$ cat src/rtl/arb_pkg.sv
// arb_pkg: shared sizes and FSM state type for the arbitrated transfer controller.
package arb_pkg;
   localparam int NUM_REQ = 4;
   localparam int IDX_W   = 2;
   typedef enum logic [1:0] {IDLE, XFER, ACK, SETTLE} state_t;
endpackage

$ cat src/rtl/arb_onehot_enc.sv
// arb_onehot_enc: grant vector to master index, flagging whether the grant is exactly one-hot.
module arb_onehot_enc
   import arb_pkg::*;
(
   input  logic [NUM_REQ-1:0] i_grant,
   output logic [IDX_W-1:0]   o_idx,
   output logic               o_onehot_ok
);
   assign o_onehot_ok = (i_grant != '0) && ((i_grant & (i_grant - 1'b1)) == '0);
   always_comb begin
      o_idx = '0;
      for (int i = 0; i < NUM_REQ; i++)
         if (i_grant[i]) o_idx = IDX_W'(i);
   end
endmodule

$ cat src/rtl/arb_xfer_ctrl.sv
// arb_xfer_ctrl: moves one granted master's burst to the downstream port, then acks the arbiter.
// Define ARB_XFER_TIMEOUT_EN to add a stall watchdog that aborts a burst after TIMEOUT_CYC idle cycles.
module arb_xfer_ctrl
   import arb_pkg::*;
#(
   parameter int DATA_W      = 32,
   parameter int LEN_W       = 4,
   parameter int TIMEOUT_CYC = 255
) (
   input  logic                      clk,
   input  logic                      rst_an,
   input  logic [NUM_REQ-1:0]        i_m_req,
   input  logic [NUM_REQ*LEN_W-1:0]  i_m_len,
   input  logic [NUM_REQ-1:0]        i_m_valid,
   input  logic [NUM_REQ*DATA_W-1:0] i_m_data,
   output logic [NUM_REQ-1:0]        o_m_ready,
   output logic [NUM_REQ-1:0]        o_arb_req,
   input  logic [NUM_REQ-1:0]        i_grant,
   output logic                      o_ack,
   output logic                      o_s_valid,
   input  logic                      i_s_ready,
   output logic [DATA_W-1:0]         o_s_data,
   output logic                      o_s_last,
   output logic [IDX_W-1:0]          o_s_src,
   output logic                      o_busy,
   output logic                      o_xfer_timeout
);
   state_t             r_state;
   logic [LEN_W-1:0]   r_cnt;
   logic [IDX_W-1:0]   r_src;
   logic               r_ack, r_busy, r_tmo;
   logic [IDX_W-1:0]   w_idx;
   logic               w_ok, w_x, w_beat, w_tmo;

   arb_onehot_enc u_enc (.i_grant(i_grant), .o_idx(w_idx), .o_onehot_ok(w_ok));

   assign o_arb_req      = i_m_req;
   assign w_x            = (r_state == XFER);
   assign o_s_valid      = w_x && i_m_valid[r_src];
   assign o_s_data       = w_x ? i_m_data[r_src*DATA_W +: DATA_W] : '0;
   assign o_s_last       = w_x && (r_cnt == '0);
   assign o_m_ready      = w_x ? ({{(NUM_REQ-1){1'b0}}, i_s_ready} << r_src) : '0;
   assign w_beat         = o_s_valid && i_s_ready;
   assign o_s_src        = r_src;
   assign o_ack          = r_ack;
   assign o_busy         = r_busy;
   assign o_xfer_timeout = r_tmo;

`ifdef ARB_XFER_TIMEOUT_EN
   localparam int ST_W = $clog2(TIMEOUT_CYC + 1);
   logic [ST_W-1:0] r_stall;
   // Held at zero outside XFER, so it is already clear on entry.
   always_ff @(posedge clk or negedge rst_an)
      if (!rst_an) r_stall <= '0;
      else r_stall <= (!w_x || w_beat) ? '0 : r_stall + 1'b1;
   assign w_tmo = w_x && !w_beat && (r_stall == ST_W'(TIMEOUT_CYC - 1));
`else
   logic w_unused_tmo;
   assign w_unused_tmo = (TIMEOUT_CYC == 0);
   assign w_tmo        = 1'b0;
`endif

   always_ff @(posedge clk or negedge rst_an) begin
      if (!rst_an) begin
         r_state <= IDLE;
         r_cnt   <= '0;
         r_src   <= '0;
         r_ack   <= 1'b0;
         r_busy  <= 1'b0;
         r_tmo   <= 1'b0;
      end else begin
         r_ack <= 1'b0;
         r_tmo <= 1'b0;
         case (r_state)
            IDLE: if (w_ok && i_m_req[w_idx]) begin
               r_state <= XFER;
               r_src   <= w_idx;
               r_cnt   <= i_m_len[w_idx*LEN_W +: LEN_W];
               r_busy  <= 1'b1;
            end
            XFER: if (w_beat) begin
               if (r_cnt == '0) begin
                  r_state <= ACK;
                  r_ack   <= 1'b1;
               end else r_cnt <= r_cnt - 1'b1;
            end else if (w_tmo) begin
               r_state <= ACK;
               r_ack   <= 1'b1;
               r_tmo   <= 1'b1;
            end
            ACK:    r_state <= SETTLE;
            SETTLE: begin
               r_state <= IDLE;
               r_busy  <= 1'b0;
            end
            default: r_state <= IDLE;
         endcase
      end
   end
endmodule

$ cat config.mk
export PLATFORM = asap7
export DESIGN_NAME = arb_xfer_ctrl
export DESIGN_NICKNAME = d
export VERILOG_FILES = /design/src/rtl/arb_pkg.sv /design/src/rtl/arb_onehot_enc.sv /design/src/rtl/arb_xfer_ctrl.sv
export SDC_FILE = /design/constraint.sdc
export NUM_CORES = 1
export LEC_CHECK = 0
export BUFFER_PORTS_ARGS = -buffer_cell BUFx3_ASAP7_75t_R
export CAP_MARGIN = 5
export CORE_MARGIN = 0.5
export CORE_UTILIZATION = 41
export CORNER = WC
export CTS_CLUSTER_SIZE = 28
export DETAILED_ROUTE_END_ITERATION = 10
export PLACE_DENSITY_LB_ADDON = 0.08
export SYNTH_ARGS = -nofsm -noshare
export SYNTH_HDL_FRONTEND = slang
export SYNTH_SLANG_ARGS = --single-unit
$ cat constraint.sdc
# times in ps, capacitances in fF
create_clock -name clk -period 480 [get_ports clk]
set_input_delay 24 -clock clk [delete_from_list [all_inputs] [get_ports clk]]
set_output_delay 24 -clock clk [all_outputs]
set_load 10 [all_outputs]
$ cat asap7_excerpts/config.mk
# Excerpt of asap7/config.mk
# The design's config.mk overrides what is set with ?=.
export DONT_USE_CELLS          = *x1p*_ASAP7* *xp*_ASAP7*
export DONT_USE_CELLS          += SDF* ICG*
export IO_PLACER_H             ?= M4
export IO_PLACER_V             ?= M5
export PLACE_DENSITY ?= 0.60
export MIN_ROUTING_LAYER       ?= M2
export MIN_CLK_ROUTING_LAYER   ?= M4
export MAX_ROUTING_LAYER       ?= M7
$ cat asap7_excerpts/tech.lef
# Excerpt of asap7/lef/asap7_tech_1x_201209.lef
LAYER M1
  TYPE ROUTING ;
  DIRECTION VERTICAL ;
  PITCH 0.036 ;
  WIDTH 0.018 ;
END M1
LAYER M2
  TYPE ROUTING ;
  DIRECTION HORIZONTAL ;
  WIDTH 0.018 ;
  PITCH 0.045 0.036 ;
END M2
LAYER M3
  TYPE ROUTING ;
  DIRECTION VERTICAL ;
  PITCH 0.036 ;
  WIDTH 0.018 ;
END M3
LAYER M4
  TYPE ROUTING ;
  DIRECTION HORIZONTAL ;
  PITCH 0.048 ;
  WIDTH 0.024 ;
END M4
LAYER M5
  TYPE ROUTING ;
  DIRECTION VERTICAL ;
  PITCH 0.048 ;
  WIDTH 0.024 ;
END M5
LAYER M6
  TYPE ROUTING ;
  DIRECTION HORIZONTAL ;
  PITCH 0.064 ;
  WIDTH 0.032 ;
END M6
LAYER M7
  TYPE ROUTING ;
  DIRECTION VERTICAL ;
  PITCH 0.064 ;
  WIDTH 0.032 ;
  TYPE ROUTING ;
  DIRECTION VERTICAL ;
END M7
# Excerpt of asap7/lef/asap7sc7p5t_28_R_1x_220121a.lef
SITE asap7sc7p5t
  CLASS CORE ;
  SIZE 0.054 BY 0.270 ;
END asap7sc7p5t
$ cat asap7_excerpts/setRC.tcl
# Excerpt of asap7/setRC.tcl
# kohm/um and fF/um, for estimates until the routed wires are extracted.
set_layer_rc -layer M2 -resistance 4.62311E-02 -capacitance 1.84542E-01
set_layer_rc -layer M3 -resistance 3.63251E-02 -capacitance 1.53955E-01
set_layer_rc -layer M4 -resistance 2.03083E-02 -capacitance 1.89434E-01
set_layer_rc -layer M5 -resistance 1.93005E-02 -capacitance 1.71593E-01
set_layer_rc -layer M6 -resistance 1.18619E-02 -capacitance 1.76146E-01
set_layer_rc -layer M7 -resistance 1.25311E-02 -capacitance 1.47030E-01
set_wire_rc -signal -resistance 3.23151E-02 -capacitance 1.73323E-01
set_wire_rc -clock -resistance 5.13971E-02 -capacitance 1.44549E-01
$ cat asap7_excerpts/cells.lib
/* Excerpt of the cell library that the flow read, with its values unchanged. It holds, for a
   selection of cell families, the type with the most total area after synthesis (run 1). It also
   covers part of the worst setup path after layout (run 1). Some of that path's arcs have their
   delay table, in full. Further tables are examples, with their first few index points only. Units
   and nominal conditions, the same in each file, are given once. Other cells, attributes and tables
   are omitted. */
/* asap7/lib/NLDM/asap7sc7p5t_AO_RVT_SS_nldm_211120.lib.gz */
library (asap7sc7p5t_AO_RVT_SS_nldm_211120) {
  delay_model : table_lookup;
  capacitive_load_unit (1,ff);
  leakage_power_unit : "1pW";
  time_unit : "1ps";
  voltage_unit : "1V";
  nom_temperature : 100;
  nom_voltage : 0.63;
  operating_conditions (PVT_0P63V_100C) {
    process : 1;
    temperature : 100;
    voltage : 0.63;
  }
  power_lut_template (power_template_7x7_x1) {
    variable_1 : input_transition_time;
    variable_2 : total_output_net_capacitance;
  }
  cell (AO21x1_ASAP7_75t_R) {
    area : 0.08748;
    leakage_power () {
      value : 1595.57;
    }
    pin (Y) {
      direction : output;
      function : "(A1 * A2) + (B)";
      internal_power () {
        related_pin : "B";
        when : "(!A1 * !A2)";
        rise_power (power_template_7x7_x1) {
          index_1 ("5, 10");
          index_2 ("0.72, 1.44");
          values ( \
            "0.0825674, 0.085276", \
            "0.0801757, 0.0829891" \
          );
        }
      }
    }
    pin (A1) {
      direction : input;
      capacitance : 0.514506;
    }
    pin (A2) {
      direction : input;
      capacitance : 0.528252;
    }
    pin (B) {
      direction : input;
      capacitance : 0.529141;
    }
  }
}
/* asap7/lib/NLDM/asap7sc7p5t_INVBUF_RVT_SS_nldm_220122.lib.gz */
library (asap7sc7p5t_INVBUF_RVT_SS_nldm_211120) {
  lu_table_template (delay_template_7x7_x1) {
    variable_1 : input_net_transition;
    variable_2 : total_output_net_capacitance;
  }
  cell (BUFx2_ASAP7_75t_R) {
    area : 0.0729;
    leakage_power () {
      value : 1885.9;
    }
    pin (Y) {
      direction : output;
      function : "A";
    }
    pin (A) {
      direction : input;
      capacitance : 0.5065;
    }
  }
  cell (INVx2_ASAP7_75t_R) {
    area : 0.05832;
    pin (Y) {
      direction : output;
      function : "!A";
      timing () {
        related_pin : "A";
        timing_sense : negative_unate;
        timing_type : combinational;
        cell_rise (delay_template_7x7_x1) {
          index_1 ("5, 10, 20, 40, 80, 160, 320");
          index_2 ("1.44, 2.88, 5.76, 11.52, 23.04, 46.08, 92.16");
          values ( \
            "9.24584, 13.9292, 23.2217, 41.7422, 78.5059, 152.194, 299.513", \
            "10.9434, 15.7006, 24.985, 43.476, 80.2601, 153.899, 301.223", \
            "14.43, 19.3887, 28.6687, 47.0249, 83.9176, 157.628, 304.745", \
            "19.1038, 26.0429, 36.1645, 54.5015, 91.3986, 164.954, 312.827", \
            "25.2373, 34.8508, 49.1032, 69.9361, 106.631, 179.957, 326.987", \
            "33.0349, 46.119, 65.9546, 95.3076, 137.415, 210.504, 357.275", \
            "42.7588, 60.8245, 88.3944, 128.872, 187.182, 271.311, 419" \
          );
        }
      }
    }
    pin (A) {
      direction : input;
      capacitance : 1.10936;
    }
  }
}
/* asap7/lib/NLDM/asap7sc7p5t_SEQ_RVT_SS_nldm_220123.lib */
library (asap7sc7p5t_SEQ_RVT_SS_nldm_220123) {
  cell (DFFASRHQNx1_ASAP7_75t_R) {
    area : 0.37908;
    leakage_power () {
      value : 4004.39;
    }
    pin (QN) {
      direction : output;
      function : "IQN";
    }
    pin (CLK) {
      direction : input;
      capacitance : 0.433982;
    }
    pin (D) {
      direction : input;
      capacitance : 0.527811;
    }
    pin (RESETN) {
      direction : input;
      capacitance : 0.704025;
    }
    pin (SETN) {
      direction : input;
      capacitance : 1.02641;
    }
    ff (IQN,IQNN) {
      clear : "!SETN";
      clocked_on : "CLK";
      next_state : "!D";
      preset : "!RESETN";
    }
  }
}
/* asap7/lib/NLDM/asap7sc7p5t_SIMPLE_RVT_SS_nldm_211120.lib.gz */
library (asap7sc7p5t_SIMPLE_RVT_SS_nldm_211120) {
  lu_table_template (delay_template_7x7_x1) {
    variable_1 : input_net_transition;
    variable_2 : total_output_net_capacitance;
  }
  power_lut_template (power_template_7x7_x1) {
    variable_1 : input_transition_time;
    variable_2 : total_output_net_capacitance;
  }
  cell (AND2x2_ASAP7_75t_R) {
    area : 0.08748;
    leakage_power () {
      value : 2258.46;
    }
    pin (Y) {
      direction : output;
      function : "(A * B)";
      internal_power () {
        related_pin : "B";
        rise_power (power_template_7x7_x1) {
          index_1 ("5, 10");
          index_2 ("1.44, 2.88");
          values ( \
            "0.138848, 0.144898", \
            "0.13715, 0.142799" \
          );
        }
      }
    }
    pin (A) {
      direction : input;
      capacitance : 0.447496;
    }
    pin (B) {
      direction : input;
      capacitance : 0.490388;
    }
  }
  cell (AND3x1_ASAP7_75t_R) {
    area : 0.08748;
    pin (Y) {
      direction : output;
      function : "(A * B * C)";
      timing () {
        related_pin : "B";
        timing_sense : positive_unate;
        timing_type : combinational;
        cell_rise (delay_template_7x7_x1) {
          index_1 ("5, 10, 20, 40, 80, 160, 320");
          index_2 ("0.72, 1.44, 2.88, 5.76, 11.52, 23.04, 46.08");
          values ( \
            "33.6569, 39.564, 49.8215, 68.7837, 105.788, 179.452, 326.543", \
            "34.9345, 40.8306, 51.0762, 70.0418, 107.052, 180.686, 327.81", \
            "37.3614, 43.2361, 53.491, 72.458, 109.476, 183.121, 330.244", \
            "42.0792, 47.922, 58.1606, 77.1528, 114.174, 187.835, 334.959", \
            "49.7232, 55.8127, 66.2877, 85.4191, 122.484, 196.174, 343.306", \
            "61.1258, 67.4347, 78.0918, 97.4716, 134.817, 208.641, 355.692", \
            "77.8002, 84.6738, 95.8631, 115.464, 152.936, 227.205, 374.672" \
          );
        }
      }
    }
    pin (A) {
      direction : input;
      capacitance : 0.548668;
    }
    pin (B) {
      direction : input;
      capacitance : 0.511133;
    }
    pin (C) {
      direction : input;
      capacitance : 0.510343;
    }
  }
}
# ---- Word-level counts from Yosys, hierarchy flattened
# Index checks and enable logic that the tools add are counted.
dict set report totals {
  in_bits 159
  register_bits 10
  out_inout_bits 47
  word_cells 57
}
dict set report classes {
  shifts 3
  n_lt_le_gt_ge 2
  eq_ne 7
  n_reduce_logical 15
  bitwise_logic 1
  mux 22
  add_sub_neg 2
}
# operator count
set op_table {}
lappend op_table {{indexed part select 128 x 8 -> 32 bit} 1}
lappend op_table {{2-to-1 mux 32 bit} 1}
lappend op_table {{2-to-1 mux 4 bit} 4}
lappend op_table {{indexed part select 16 x 5 -> 4 bit} 1}
lappend op_table {{2-to-1 mux 2 bit} 5}
lappend op_table {{logical NOT 4 bit} 2}
lappend op_table {{case mux 2 bit (4 select lines)} 1}
lappend op_table {{case mux 4 bit (2 select lines)} 1}
lappend op_table {{subtractor 4 x 1 -> 4 bit, second input constant} 2}
lappend op_table {{2-to-1 mux 1 bit} 7}
lappend op_table {{< comparator 2 x 3 -> 1 bit, second input constant} 2}
lappend op_table {{logical AND 1 bit} 5}
lappend op_table {{bitwise AND 4 bit} 1}
lappend op_table {{binary-select mux 1 bit (select 2 bit)} 2}
lappend op_table {{== test 2 bit, second input constant} 2}
lappend op_table {{inequality test 2 x 1 -> 1 bit, second input constant} 2}
lappend op_table {{inequality test 2 bit, second input constant} 2}
lappend op_table {{AND reduction 2 bit} 2}
lappend op_table {{AND reduction 4 bit} 1}
lappend op_table {{nonzero test 2 bit} 2}
lappend op_table {{nonzero test 4 bit} 1}
lappend op_table {{left shift 1 x 2 -> 4 bit} 1}
lappend op_table {{AND reduction 3 bit} 1}
lappend op_table {{== test 2 x 1 -> 1 bit, second input constant} 1}
lappend op_table {{other kinds (2)} 2}

# ---- Depth between registers and ports, before layout
# Gate-level depths: netlist (run 1).
dict set report logic_depth {
  depth_word 8
  depth_mapped 9
  depth_no_buf 6
}

# ---- Hierarchy
# Synthesis (run 1) repeated with hierarchy kept, for this count alone.
dict set report hier_totals {
  cells_unflattened 313
  area_unflattened_um2 32.338
}
# module cells_each seq_area_each_um2 area_each_um2 n_inst
set by_module_without_submodules {}
lappend by_module_without_submodules {arb_xfer_ctrl 303 3.791 31.332 1}
lappend by_module_without_submodules {arb_onehot_enc 10 0.000 1.006 1}

# ---- Least setup slack after synthesis (run 1)
# Ideal clock, no wire load.
dict set report synth_timing {
  path_type {register to register}
  start {reg r_src[1], in the netlist o_s_src[1]}
  end {reg r_cnt[0]}
  setup_ps 34.7
  required_ps 445.3
  slack_ps 9.2
  stages_incl_launch_ff 8
  period_less_slack_ps 470.8
  n_path_buf 1
  t_arrival_ps 436.1
  path_cell_list {DFFASRHQNx1 > INVx2 > AND3x2 > AO22x2 > BUFx6f > AND4x2 > AND4x1 > AO211x2}
}
dict set report synth_via {
  elab_chain_cells 6
}
# item line_no
set synth_rtl {}
lappend synth_rtl {{start: declaration} arb_xfer_ctrl.sv:30} ;# logic [IDX_W-1:0] r_src;
lappend synth_rtl {{start signal: assignment} arb_xfer_ctrl.sv:77} ;# r_src <= w_idx;
lappend synth_rtl {{binary-select mux 1 bit (select 2 bit)} arb_xfer_ctrl.sv:39} ;# assign o_s_valid = w_x && i_m_valid[r_src];
lappend synth_rtl {{2-to-1 mux 1 bit (implied by the code)} arb_xfer_ctrl.sv:39}
lappend synth_rtl {{logical AND 1 bit} arb_xfer_ctrl.sv:39}
lappend synth_rtl {{net o_s_valid} arb_xfer_ctrl.sv:20} ;# output logic o_s_valid,
lappend synth_rtl {{logical AND 1 bit} arb_xfer_ctrl.sv:43} ;# assign w_beat = o_s_valid && i_s_ready;
lappend synth_rtl {{inequality test 2 x 1 -> 1 bit (no source line)} --}
lappend synth_rtl {{AND reduction 4 bit (no source line)} --}
lappend synth_rtl {{end signal: assignment} arb_xfer_ctrl.sv:78} ;# r_cnt <= i_m_len[w_idx*LEN_W +: LEN_W];
lappend synth_rtl {{end signal: assignment} arb_xfer_ctrl.sv:85} ;# end else r_cnt <= r_cnt - 1'b1;
lappend synth_rtl {{end: declaration} arb_xfer_ctrl.sv:29} ;# logic [LEN_W-1:0] r_cnt;
# The timed path passes the listed nets, and every way through them passes these cells. The select of a mux whose other input is x is not followed.
# A chain may end at the register's enable or synchronous reset.

# ---- Final worst setup path (run 1)
dict set report layout_timing {
  start {reg r_state[0]}
  end {out o_s_data[27]}
}
dict set report layout_via {
  elab_chain_cells 2
}
# item line_no
set layout_rtl {}
lappend layout_rtl {{start: declaration} arb_xfer_ctrl.sv:28} ;# state_t r_state;
lappend layout_rtl {{start signal: assignment} arb_xfer_ctrl.sv:65} ;# r_state <= IDLE;
lappend layout_rtl {{start signal: assignment} arb_xfer_ctrl.sv:76} ;# r_state <= XFER;
lappend layout_rtl {{start signal: assignment} arb_xfer_ctrl.sv:83} ;# r_state <= ACK;
lappend layout_rtl {{== test 2 x 1 -> 1 bit} arb_xfer_ctrl.sv:38} ;# assign w_x = (r_state == XFER);
lappend layout_rtl {{2-to-1 mux 32 bit} arb_xfer_ctrl.sv:40} ;# assign o_s_data = w_x ? i_m_data[r_src*DATA_W +: DATA_W] : '0;
lappend layout_rtl {{end: declaration} arb_xfer_ctrl.sv:22} ;# output logic [DATA_W-1:0] o_s_data,
# No other way between the ends.

# ---- Use of the excerpt's cells after synthesis (run 1)
# lib_cell count total_area_um2
set synth_cells_by_type {}
lappend synth_cells_by_type {AO21x1 78 6.823}
lappend synth_cells_by_type {AND2x2 74 6.474}
lappend synth_cells_by_type {DFFASRHQNx1 10 3.791}
lappend synth_cells_by_type {BUFx2 26 1.895}
lappend synth_cells_by_type {AND3x1 9 0.787}
lappend synth_cells_by_type {INVx2 2 0.117}
lappend synth_cells_by_type {{other types (21)} 89 9.871}
lappend synth_cells_by_type {{all cells} 288 29.758}

# ---- Slew, load and delay along the final worst setup path (run 1)
# With extracted wires. A load is pins plus wire; the timer also models wire resistance, so a delay can differ from the table's value at that load.
dict set report layout_launch {
  path_type {register to output}
  launch_clk_at_ps 56.6
}
# lib_cell arc edge_in_out input_wire_delay_ps input_transition_ps fanout output_load_fF arc_delay_ps t_out_ps
set layout_arcs {}
lappend layout_arcs {DFFASRHQNx1 CLK->QN rise->fall 0.0 26.5 5 3.46 115.7 172.4}
lappend layout_arcs {INVx2 A->Y fall->rise 0.2 66.7 5 2.82 31.5 204.0}
lappend layout_arcs {AND3x1 B->Y rise->rise 0.1 37.8 2 1.27 46.0 250.1}
lappend layout_arcs {BUFx3 A->Y rise->rise 0.1 29.2 34 19.85 63.8 314.1}
lappend layout_arcs {AO22x1 B2->Y rise->rise 15.4 118.7 1 0.99 58.7 388.2}
lappend layout_arcs {BUFx3 A->Y rise->rise 0.1 26.1 1 10.14 48.8 437.1}
dict set report layout_path_end {
  t_arrival_ps 438.0
  required_ps 456.0
  slack_ps 18.0
}

==> flow_metrics.tcl, run 1 <==
set metrics [dict create \
    status "complete, no violations" \
    grt_max_degree 67 \
    grt_most_used_layer "M2" \
    antenna_cells 0 \
    htree_levels 1 \
    slew_viol_final 0 \
    hp-start "i_s_ready" \
    rsz0062_at_grt "no" \
    fillers 430 \
    ys_async_sr_fraction_pct 100 \
    p_clk_share_pct 1.7 \
    core_area_um2 71.0 \
    total_leakage_power_nw 630 \
    synthCells 288 \
    p_int_w 0.000268 \
    rows 31 \
    drc 0 \
    syn_avg_cell_area_um2 0.103 \
    relSlewSlack_pct 62.5 \
    critical_path_arrival_ps 438 \
    clock_latency_ps 57 \
    dr.first_iter.drc_count 89 \
    p_seq_share_pct 6.1 \
    netlist_top_cells_area "AO21x1 (23%), AND2x2 (22%), AO22x1 (15%)" \
    pin_count 206 \
    placed_area_um2 47.9 \
    hold_path.class "in -> reg" \
    p_sw_w 0.000382 \
    layout_commonest_cell "BUFx3" \
    ctsRootBufferMaster "BUFx2" \
    firstDrtPassIters 2 \
    vias_per_cell 6.53 \
    synth-seq-cells 10 \
    cap_violations 0 \
    cts-buffers-inserted 3 \
    cts_max_path_buffers 2 \
    post-route-period-util_pct 96.2 \
    stdcell_area_um2 48.4 \
    fmaxAchievable_ghz 2.16 \
    yosysTopAreaCell "AO21x1" \
    reg2reg_from "r_state[0]" \
    clkTransAtPathRegs_ps 26 \
    place.gp.congestion 0.547 \
    wire_per_inst_um 1.76 \
    yosys_most_used_dff "DFFASRHQNx1" \
    critPathCaptureType "output port" \
    wl_um 953 \
    grt_use_m3_pct 22.2 \
    dieArea_um2 90.6 \
    p_comb_share_pct 92.2 \
    portBuffers 204 \
    syn_to_final_growth_pct 62.6 \
    crit_path_start "r_state[0]" \
    synthDominantCellAreaShare_pct 22.9 \
    grt_pass1_wl_um 1440 \
    skew_ps 3.51 \
    multi_input_area_um2 22.9 \
    ys_seq_area_share_pct 12.7 \
    period_needed_ps 462 \
    worst_pin_slew_ps 120 \
    use_m4_pct 4.33 \
    final-seq-area_um2 3.79 \
    tritoncts "done" \
    ys_warn_count 1 \
    drive_gt1_share_pct 64.4 \
    switching_share_pct 58.7 \
    final_cell_mix "BUFx3 (206), AO21x1 (78), AND2x2 (74)" \
    fin_setup_tns_ps 0 \
    p_per_area_nw_per_um2 13500 \
    grt_pass1_vias 3290 \
    cts_sinks 10 \
    syn_area_um2 29.8 \
    use_m2_pct 27.6 \
    worstSetupPathType "reg -> out" \
    num_vias 3544 \
    ir_drop_uv 5010 \
    die_w_um 9.52 \
    hpwl_um 772 \
    overflow 0 \
    synthDistinctLibCells 27 \
    setup_viol_count_final 0 \
    path_max_fanout 34 \
    hold_viol_final 0 \
    track_usage_pct 12.2 \
    critPathRequiredTime_ps 456 \
    start_kind "flip-flop" \
    initial_utilization_pct 41.9 \
    fin_nets 642 \
    dieHeight_um 9.52 \
    final_antenna_net_count 0 \
]
routing by layer:
layer	up-vias	routed length (um)
M4	129	137
M5	0	103
M1	1392	-
M2	1709	314
M3	314	397
M7	-	0
M6	0	0
power groups by stage:
| stage | Combinational (W) | Clock [W] | Sequential (W) |
|---|---|---|---|
| final | 0.000601 | 0.0000109 | 0.0000396 |
| after CTS | 0.000600 | 0.0000111 | 0.0000397 |
| after global routing | 0.000619 | 0.0000117 | 0.0000405 |
| after floorplan | 0.000483 | 0 | 0.0000384 |
| after global placement | 0.000595 | 0 | 0.0000397 |
| after detailed placement | 0.000599 | 0 | 0.0000403 |
synthesized netlist by cell type (3+ instances only):
library cell and n:
BUFx2 26, OA21x2 6, AND3x1 9, OR3x1 5
AND2x2 74, DFFASRHQNx1 10, AO22x1 34, AO21x1 78
INVx1 11, OAI21x1 3, NAND2x1 3, AO222x2 3
NOR2x1 6
cell families (layout without fill, tap and decap cells):
family	after synthesis	count (layout)	share of synthesized area, %
XOR/XNOR	3	3	1.62
buffers and inverters	43	227	9.95
flip-flops	10	10	12.7
AND/OR/NAND/NOR	101	101	29.9
AO/OA/AOI/OAI	129	129	45.5
other	2	11	0.294
critical path, stage by stage (launching register included):
cell,delay [ps]
DFFASRHQNx1,116
INVx2,31
AND3x1,46
BUFx3,64
AO22x1,59
BUFx3,49
what timing repair did:
| item | 4_1_cts | 5_1_grt |
|---|---|---|
| resized for setup | 1 | 3 |
| hold buffers | 2 | 0 |
| setup buffers | 0 | 1 |
| hold endpoints to repair | 10 | 0 |
| setup endpoints to repair | 33 | 34 |
flip-flops by register name, summed over array words and instances (netlist names):
| name | cells |
|---|---|
| r_cnt | 4 |
| o_s_src | 2 |
| r_state | 2 |
| o_ack | 1 |
| o_busy | 1 |
per-stage QoR:
stage / hold slack, ps / instances / power (W) / setup WS [ps] / util [%]
2_1_floorplan: -4.25 / 297 / 0.000521 / 9.23 / -
3_3_place_gp: 23.3 / 537 / 0.000635 / 67.9 / 67.4
3_5_place_dp: 23.4 / 537 / 0.000639 / 58.6 / 67.4
4_1_cts: 2.79 / 542 / 0.000651 / 2.45 / 68.0
5_1_grt: 2.33 / 543 / 0.000671 / 4.29 / 68.2
6_report: 4.38 / 543 / 0.000651 / 18.0 / 68.2
area by class of cell:
cell class | count | area share [%]
tap | 62 | 3.74
clock buffer | 3 | 0.452
inverter | 13 | 1.30
sequential | 10 | 7.84
tie | 11 | 0.995
timing repair buffer | 211 | 38.3
multi-input combinational | 233 | 47.4
path summary, 6_finish.rpt:
path                                endpoint  slack [ps]  cells after the start
worst min register to register        o_busy         109                      2
max in group asynchronous           r_cnt[2]         447                      3
min in group asynchronous         r_state[0]           9                      3
worst max register to register      r_cnt[0]          62                      6
worst max-delay path            o_s_data[27]          18                      5
worst min-delay path                   o_ack           4                      2
Power figures use the tool's default switching activity.
==> inputs of run 2 (changes only) <==
--- a/config.mk
+++ b/config.mk
@@ -12,7 +12,8 @@
 export CORNER = WC
 export CTS_CLUSTER_SIZE = 28
 export DETAILED_ROUTE_END_ITERATION = 10
-export PLACE_DENSITY_LB_ADDON = 0.08
+export GPL_ROUTABILITY_DRIVEN = 0
+export PLACE_DENSITY = 0.93
 export SYNTH_ARGS = -nofsm -noshare
 export SYNTH_HDL_FRONTEND = slang
 export SYNTH_SLANG_ARGS = --single-unit
==> run 2 against run 1 <==
  * Die area unchanged
  * Fmax decreased by 1.2%
  * First-iteration DRC count decreased by 1.1%
  * Critical endpoint is now o_s_data[13]
  * Largest cell class unchanged
==> flow_metrics.tcl, run 2 (same netlist as run 1, synthesis figures left out) <==
set metrics [dict create \
    p_per_area_nw_per_um2 13600 \
    final_antenna_net_count 0 \
    track_usage_pct 12.7 \
    syn_to_final_growth_pct 63.2 \
    largest_register_ff_count 4 \
    cts_max_path_buffers 2 \
    post-route-period-util_pct 97.4 \
    start_kind "flip-flop" \
    vias_per_cell 6.52 \
    critPathMaxStageDelay_ps 120 \
    clock_latency_ps 58 \
    p_sw_w 0.000387 \
    ctsRootBufferMaster "BUFx2" \
    grt_pass1_vias 3302 \
    hold_viol_final 0 \
    dieArea_um2 90.6 \
    critPathRequiredTime_ps 456 \
    wl_m3_um 451 \
    htree_levels 1 \
    antenna_cells 0 \
    clkTransAtPathRegs_ps 31 \
    ir_drop_uv 4520 \
    path_max_fanout 34 \
    worstRegToRegCells 6 \
    cap_violations 0 \
    firstDrtPassIters 3 \
    core_area_um2 71.0 \
    p_int_w 0.000273 \
    p_comb_share_pct 91.4 \
    wire_per_inst_um 1.81 \
    critPathCaptureType "output port" \
    grt_max_degree 69 \
    layout_commonest_cell "BUFx3" \
    slew_viol_final 0 \
    placed_area_um2 47.9 \
    holdWs_ps 7.27 \
    hold_path.class "in -> async" \
    drive_gt1_share_pct 64.6 \
    pin_count 206 \
    overflow 0 \
    setup_viol_count_final 0 \
    dieHeight_um 9.52 \
    wl_m4_um 173 \
    tritoncts "done" \
    skew_ps 4.34 \
    status "complete, no violations" \
    crit_chain "INVx2 -> AND3x1 -> BUFx3 -> AO22x1 -> BUFx3" \
    final_cell_mix "BUFx3 (208), AO21x1 (78), AND2x2 (74)" \
    switching_share_pct 58.6 \
    p_seq_share_pct 6.1 \
    wl_um 989 \
    hpwl_um 811 \
    die_w_um 9.52 \
    p_clk_share_pct 2.6 \
    cp_common_cell "BUFx3" \
    total_power_w 0.000661 \
    cts-buffers-inserted 3 \
    drc 0 \
    worstSetupPathType "reg -> out" \
    rows 31 \
    initial_utilization_pct 41.9 \
    relSlewSlack_pct 51.9 \
    total_leakage_power_nw 632 \
    portBuffers 204 \
    top_register "r_cnt" \
    num_vias 3554 \
    cts_sinks 10 \
    stdcell_area_um2 48.6 \
    fmaxAchievable_ghz 2.14 \
    period_needed_ps 467 \
    critical_path_arrival_ps 443 \
    timing.critical_path.slowest_stage_cell "DFFASRHQNx1" \
    dr.first_iter.drc_count 88 \
    wl_m2_um 301 \
    worst_pin_slew_ps 154 \
    grt_pass1_wl_um 1480 \
    fin_nets 643 \
]
## run 2: what timing repair did
action                                 CTS  global route
gates resized for setup                  2             2
setup endpoints to repair               34            34
endpoints found under the hold margin   10             1
hold buffers                             2             1
setup buffers                            0             0
## run 2: final timing paths
kind / slack, ps / endpoint / from
max reg2reg: 49 / r_cnt[0] / r_state[0]
max in group asynchronous: 449 / r_cnt[0] / rst_an
min in group clk: 27 / o_ack / i_s_ready
min reg2reg: 111 / o_busy / o_busy
max: 13 / o_s_data[13] / r_state[0]
min: 7 / o_s_src[0] / rst_an
## run 2: power by group through the flow
stage	Sequential [W]	Clock (W)	Combinational, W
finish	0.0000400	0.0000171	0.000604
floorplan	0.0000384	0	0.000483
CTS	0.0000401	0.0000170	0.000603
detailed placement	0.0000404	0	0.000602
global route	0.0000408	0.0000180	0.000619
global placement	0.0000399	0	0.000597
## run 2: layout make-up
type / count / area, um^2
multi-input cells: 233 / 22.9
fillers: 401 / 22.4
repair buffers: 212 / 18.5
flip-flops and latches: 10 / 3.79
well taps: 62 / 1.81
inverters: 13 / 0.627
tie cells: 11 / 0.481
clock buffers: 4 / 0.394
## run 2: routing by layer
layer	part of all wire (%)	vias to the layer above	track usage (%)
M1	-	1395	-
M4	17	102	4.79
M5	6.4	0	3.93
M2	30	1746	27.3
M6	0	0	0
M3	46	311	25.7
M7	0	-	0
## run 2: metrics by stage
step / util [%] / instances / worst slack, ps / TNS (ps)
after global placement: 67.5 / 538 / 63.5 / 0
final: 68.4 / 545 / 12.6 / 0
after detailed placement: 67.5 / 538 / 59.3 / 0
after global routing: 68.4 / 545 / -1.41 / -3.13
after CTS: 68.3 / 544 / 0.539 / 0
after floorplan: - / 297 / 9.23 / 0
## run 2: critical path: cells and delay by family, from the launching register on
| family | cells | cell delay, ps |
|---|---|---|
| AO/OA/AOI/OAI | 1 | 56 |
| buffers and inverters | 3 | 153 |
| AND/OR/NAND/NOR | 1 | 50 |
| flip-flops | 1 | 120 |
==> inputs of run 3 (changes only) <==
--- a/config.mk
+++ b/config.mk
@@ -5,15 +5,15 @@
 export SDC_FILE = /design/constraint.sdc
 export NUM_CORES = 1
 export LEC_CHECK = 0
-export BUFFER_PORTS_ARGS = -buffer_cell BUFx3_ASAP7_75t_R
 export CAP_MARGIN = 5
 export CORE_MARGIN = 0.5
-export CORE_UTILIZATION = 41
+export CORE_UTILIZATION = 35
 export CORNER = WC
 export CTS_CLUSTER_SIZE = 28
 export DETAILED_ROUTE_END_ITERATION = 10
+export DONT_BUFFER_PORTS = 1
 export GPL_ROUTABILITY_DRIVEN = 0
-export PLACE_DENSITY = 0.93
+export PLACE_DENSITY = 0.6
 export SYNTH_ARGS = -nofsm -noshare
 export SYNTH_HDL_FRONTEND = slang
 export SYNTH_SLANG_ARGS = --single-unit
==> run 3 against run 2 <==
  * Flip-flop and latch count unchanged
  * Design area decreased by 25%
  * Via count decreased by 22%
  * Count of clock-buffer cells in the layout unchanged
  * Critical endpoint is now o_s_data[29]
  * First-iteration DRC count decreased by 57%
  * Non-clock buffer count decreased by 161
==> flow_metrics.tcl, run 3 (same netlist as run 1, synthesis figures left out) <==
set metrics [dict create \
    postCtsSetupBuffers 0 \
    antenna_cells 0 \
    period_needed_ps 461 \
    start_kind "flip-flop" \
    reg2reg_slack_ps 56 \
    wl_um 749 \
    clock_latency_ps 60 \
    crit_path_start "o_s_src[0]" \
    tritoncts "done" \
    core_area_um2 84.3 \
    path_max_fanout 36 \
    fin_nets 482 \
    pin_count 206 \
    grt_max_degree 37 \
    fmaxAchievable_ghz 2.17 \
    reg2reg_from "r_state[0]" \
    die_w_um 10.2 \
    timing.critical_path.slowest_stage_cell "DFFASRHQNx1" \
    relSlewSlack_pct 50.5 \
    final_cell_mix "AO21x1 (78), AND2x2 (74), AO22x1 (34)" \
    dr.first_iter.drc_count 38 \
    largest_register_ff_count 4 \
    critPathMaxStageDelay_ps 126 \
    crit_chain "INVx3 -> BUFx4 -> AO21x1 -> AO22x1 -> BUFx6f" \
    top_register "r_cnt" \
    final.setup.worst_slack_ps 19.4 \
    portBuffers 0 \
    firstDrtPassIters 4 \
    critPathCaptureType "output port" \
    multi_input_area_um2 22.9 \
    cts-buffers-inserted 3 \
    critPathRequiredTime_ps 456 \
    grt_pass1_wl_um 1080 \
    slew_viol_final 0 \
    grt_pass1_vias 2623 \
    setup_viol_count_final 0 \
    vias_per_cell 7.08 \
    syn_to_final_growth_pct 22.4 \
    path_depth 5 \
    rsz0062_at_grt "yes" \
    dieHeight_um 10.2 \
    drive_gt1_share_pct 47.2 \
    overflow 0 \
    final_antenna_net_count 0 \
    fillers 447 \
    status "complete, no violations" \
    worstRegToRegCells 6 \
    post-route-period-util_pct 96.0 \
    initial_utilization_pct 35.3 \
    worstSetupPathType "reg -> out" \
    cap_violations 0 \
    critical_path_arrival_ps 437 \
    skew_ps 4.68 \
    track_usage_pct 7.87 \
    cts_sinks 10 \
    htree_levels 1 \
    hold_path.class "in -> async" \
    num_vias 2762 \
    drc 0 \
    post-place-ws_ps 61.8 \
    critPathTopFamily "buffers and inverters" \
    clkTransAtPathRegs_ps 32 \
    wire_per_inst_um 1.92 \
    final-seq-area_um2 3.79 \
    crit_buf_inv 3 \
    hold_viol_final 0 \
    cts_max_path_buffers 2 \
    holdWs_ps 6.45 \
    rows 34 \
    hpwl_um 598 \
    dieArea_um2 104 \
    layout_commonest_cell "AO21x1" \
    ctsRootBufferMaster "BUFx2" \
    worst_pin_slew_ps 158 \
]
run 3: cell types whose count changed in the layout (fill, tap and decap cells not counted), sizes merged:
cell / delta
BUF: -161
run 3: path summary, 6_finish.rpt:
check / endpoint
min in group clk: o_s_src[1]
min: o_busy
max reg2reg: r_cnt[0]
max: o_s_data[29]
max in group asynchronous: r_cnt[3]
min reg2reg: o_busy
run 3: what timing repair did:
item                       CTS  global route
resized for setup            3             2
hold endpoints to repair    13             0
hold buffers                 6             0
pin swaps                    0             0
setup endpoints to repair   34            31
run 3: worst register-to-register path, stage delays in order (launching register included):
cell and delay, ps:
DFFASRHQNx1 121, INVx2 34, AND3x1 47, AO22x2 41, AND4x2 65, AND4x1 51, AO211x2 36
run 3: final cells by class:
cell class,count,share of cell area [%]
timing repair buffer,51,17.1
tap,68,5.44
tie,11,1.32
clock buffer,4,1.08
inverter,13,1.72
sequential,10,10.4
multi-input combinational,233,63.0
run 3: stage by stage:
step	area [um^2]	TNS [ps]	util (%)	std cells
5_1_grt	36.4	-0.0706	43.2	390
6_report	36.4	0	43.2	390
3_3_place_gp	35.5	0	42.1	380
2_1_floorplan	30.2	0	-	297
3_5_place_dp	35.5	0	42.1	380
4_1_cts	36.4	0	43.2	390
run 3: per-layer routing:
layer / track usage, % / vias to the layer above / wire length, um
M1: - / 1073 / -
M2: 17.0 / 1318 / 232
M3: 14.9 / 270 / 308
M4: 3.45 / 101 / 147
M5: 3.20 / 0 / 61
M6: 0 / 0 / 0
M7: 0 / - / 0
Power of run 3 is left out: the tool's default activity adds up to more than one toggle a clock period on the data nets, which glitch-free logic cannot reach.
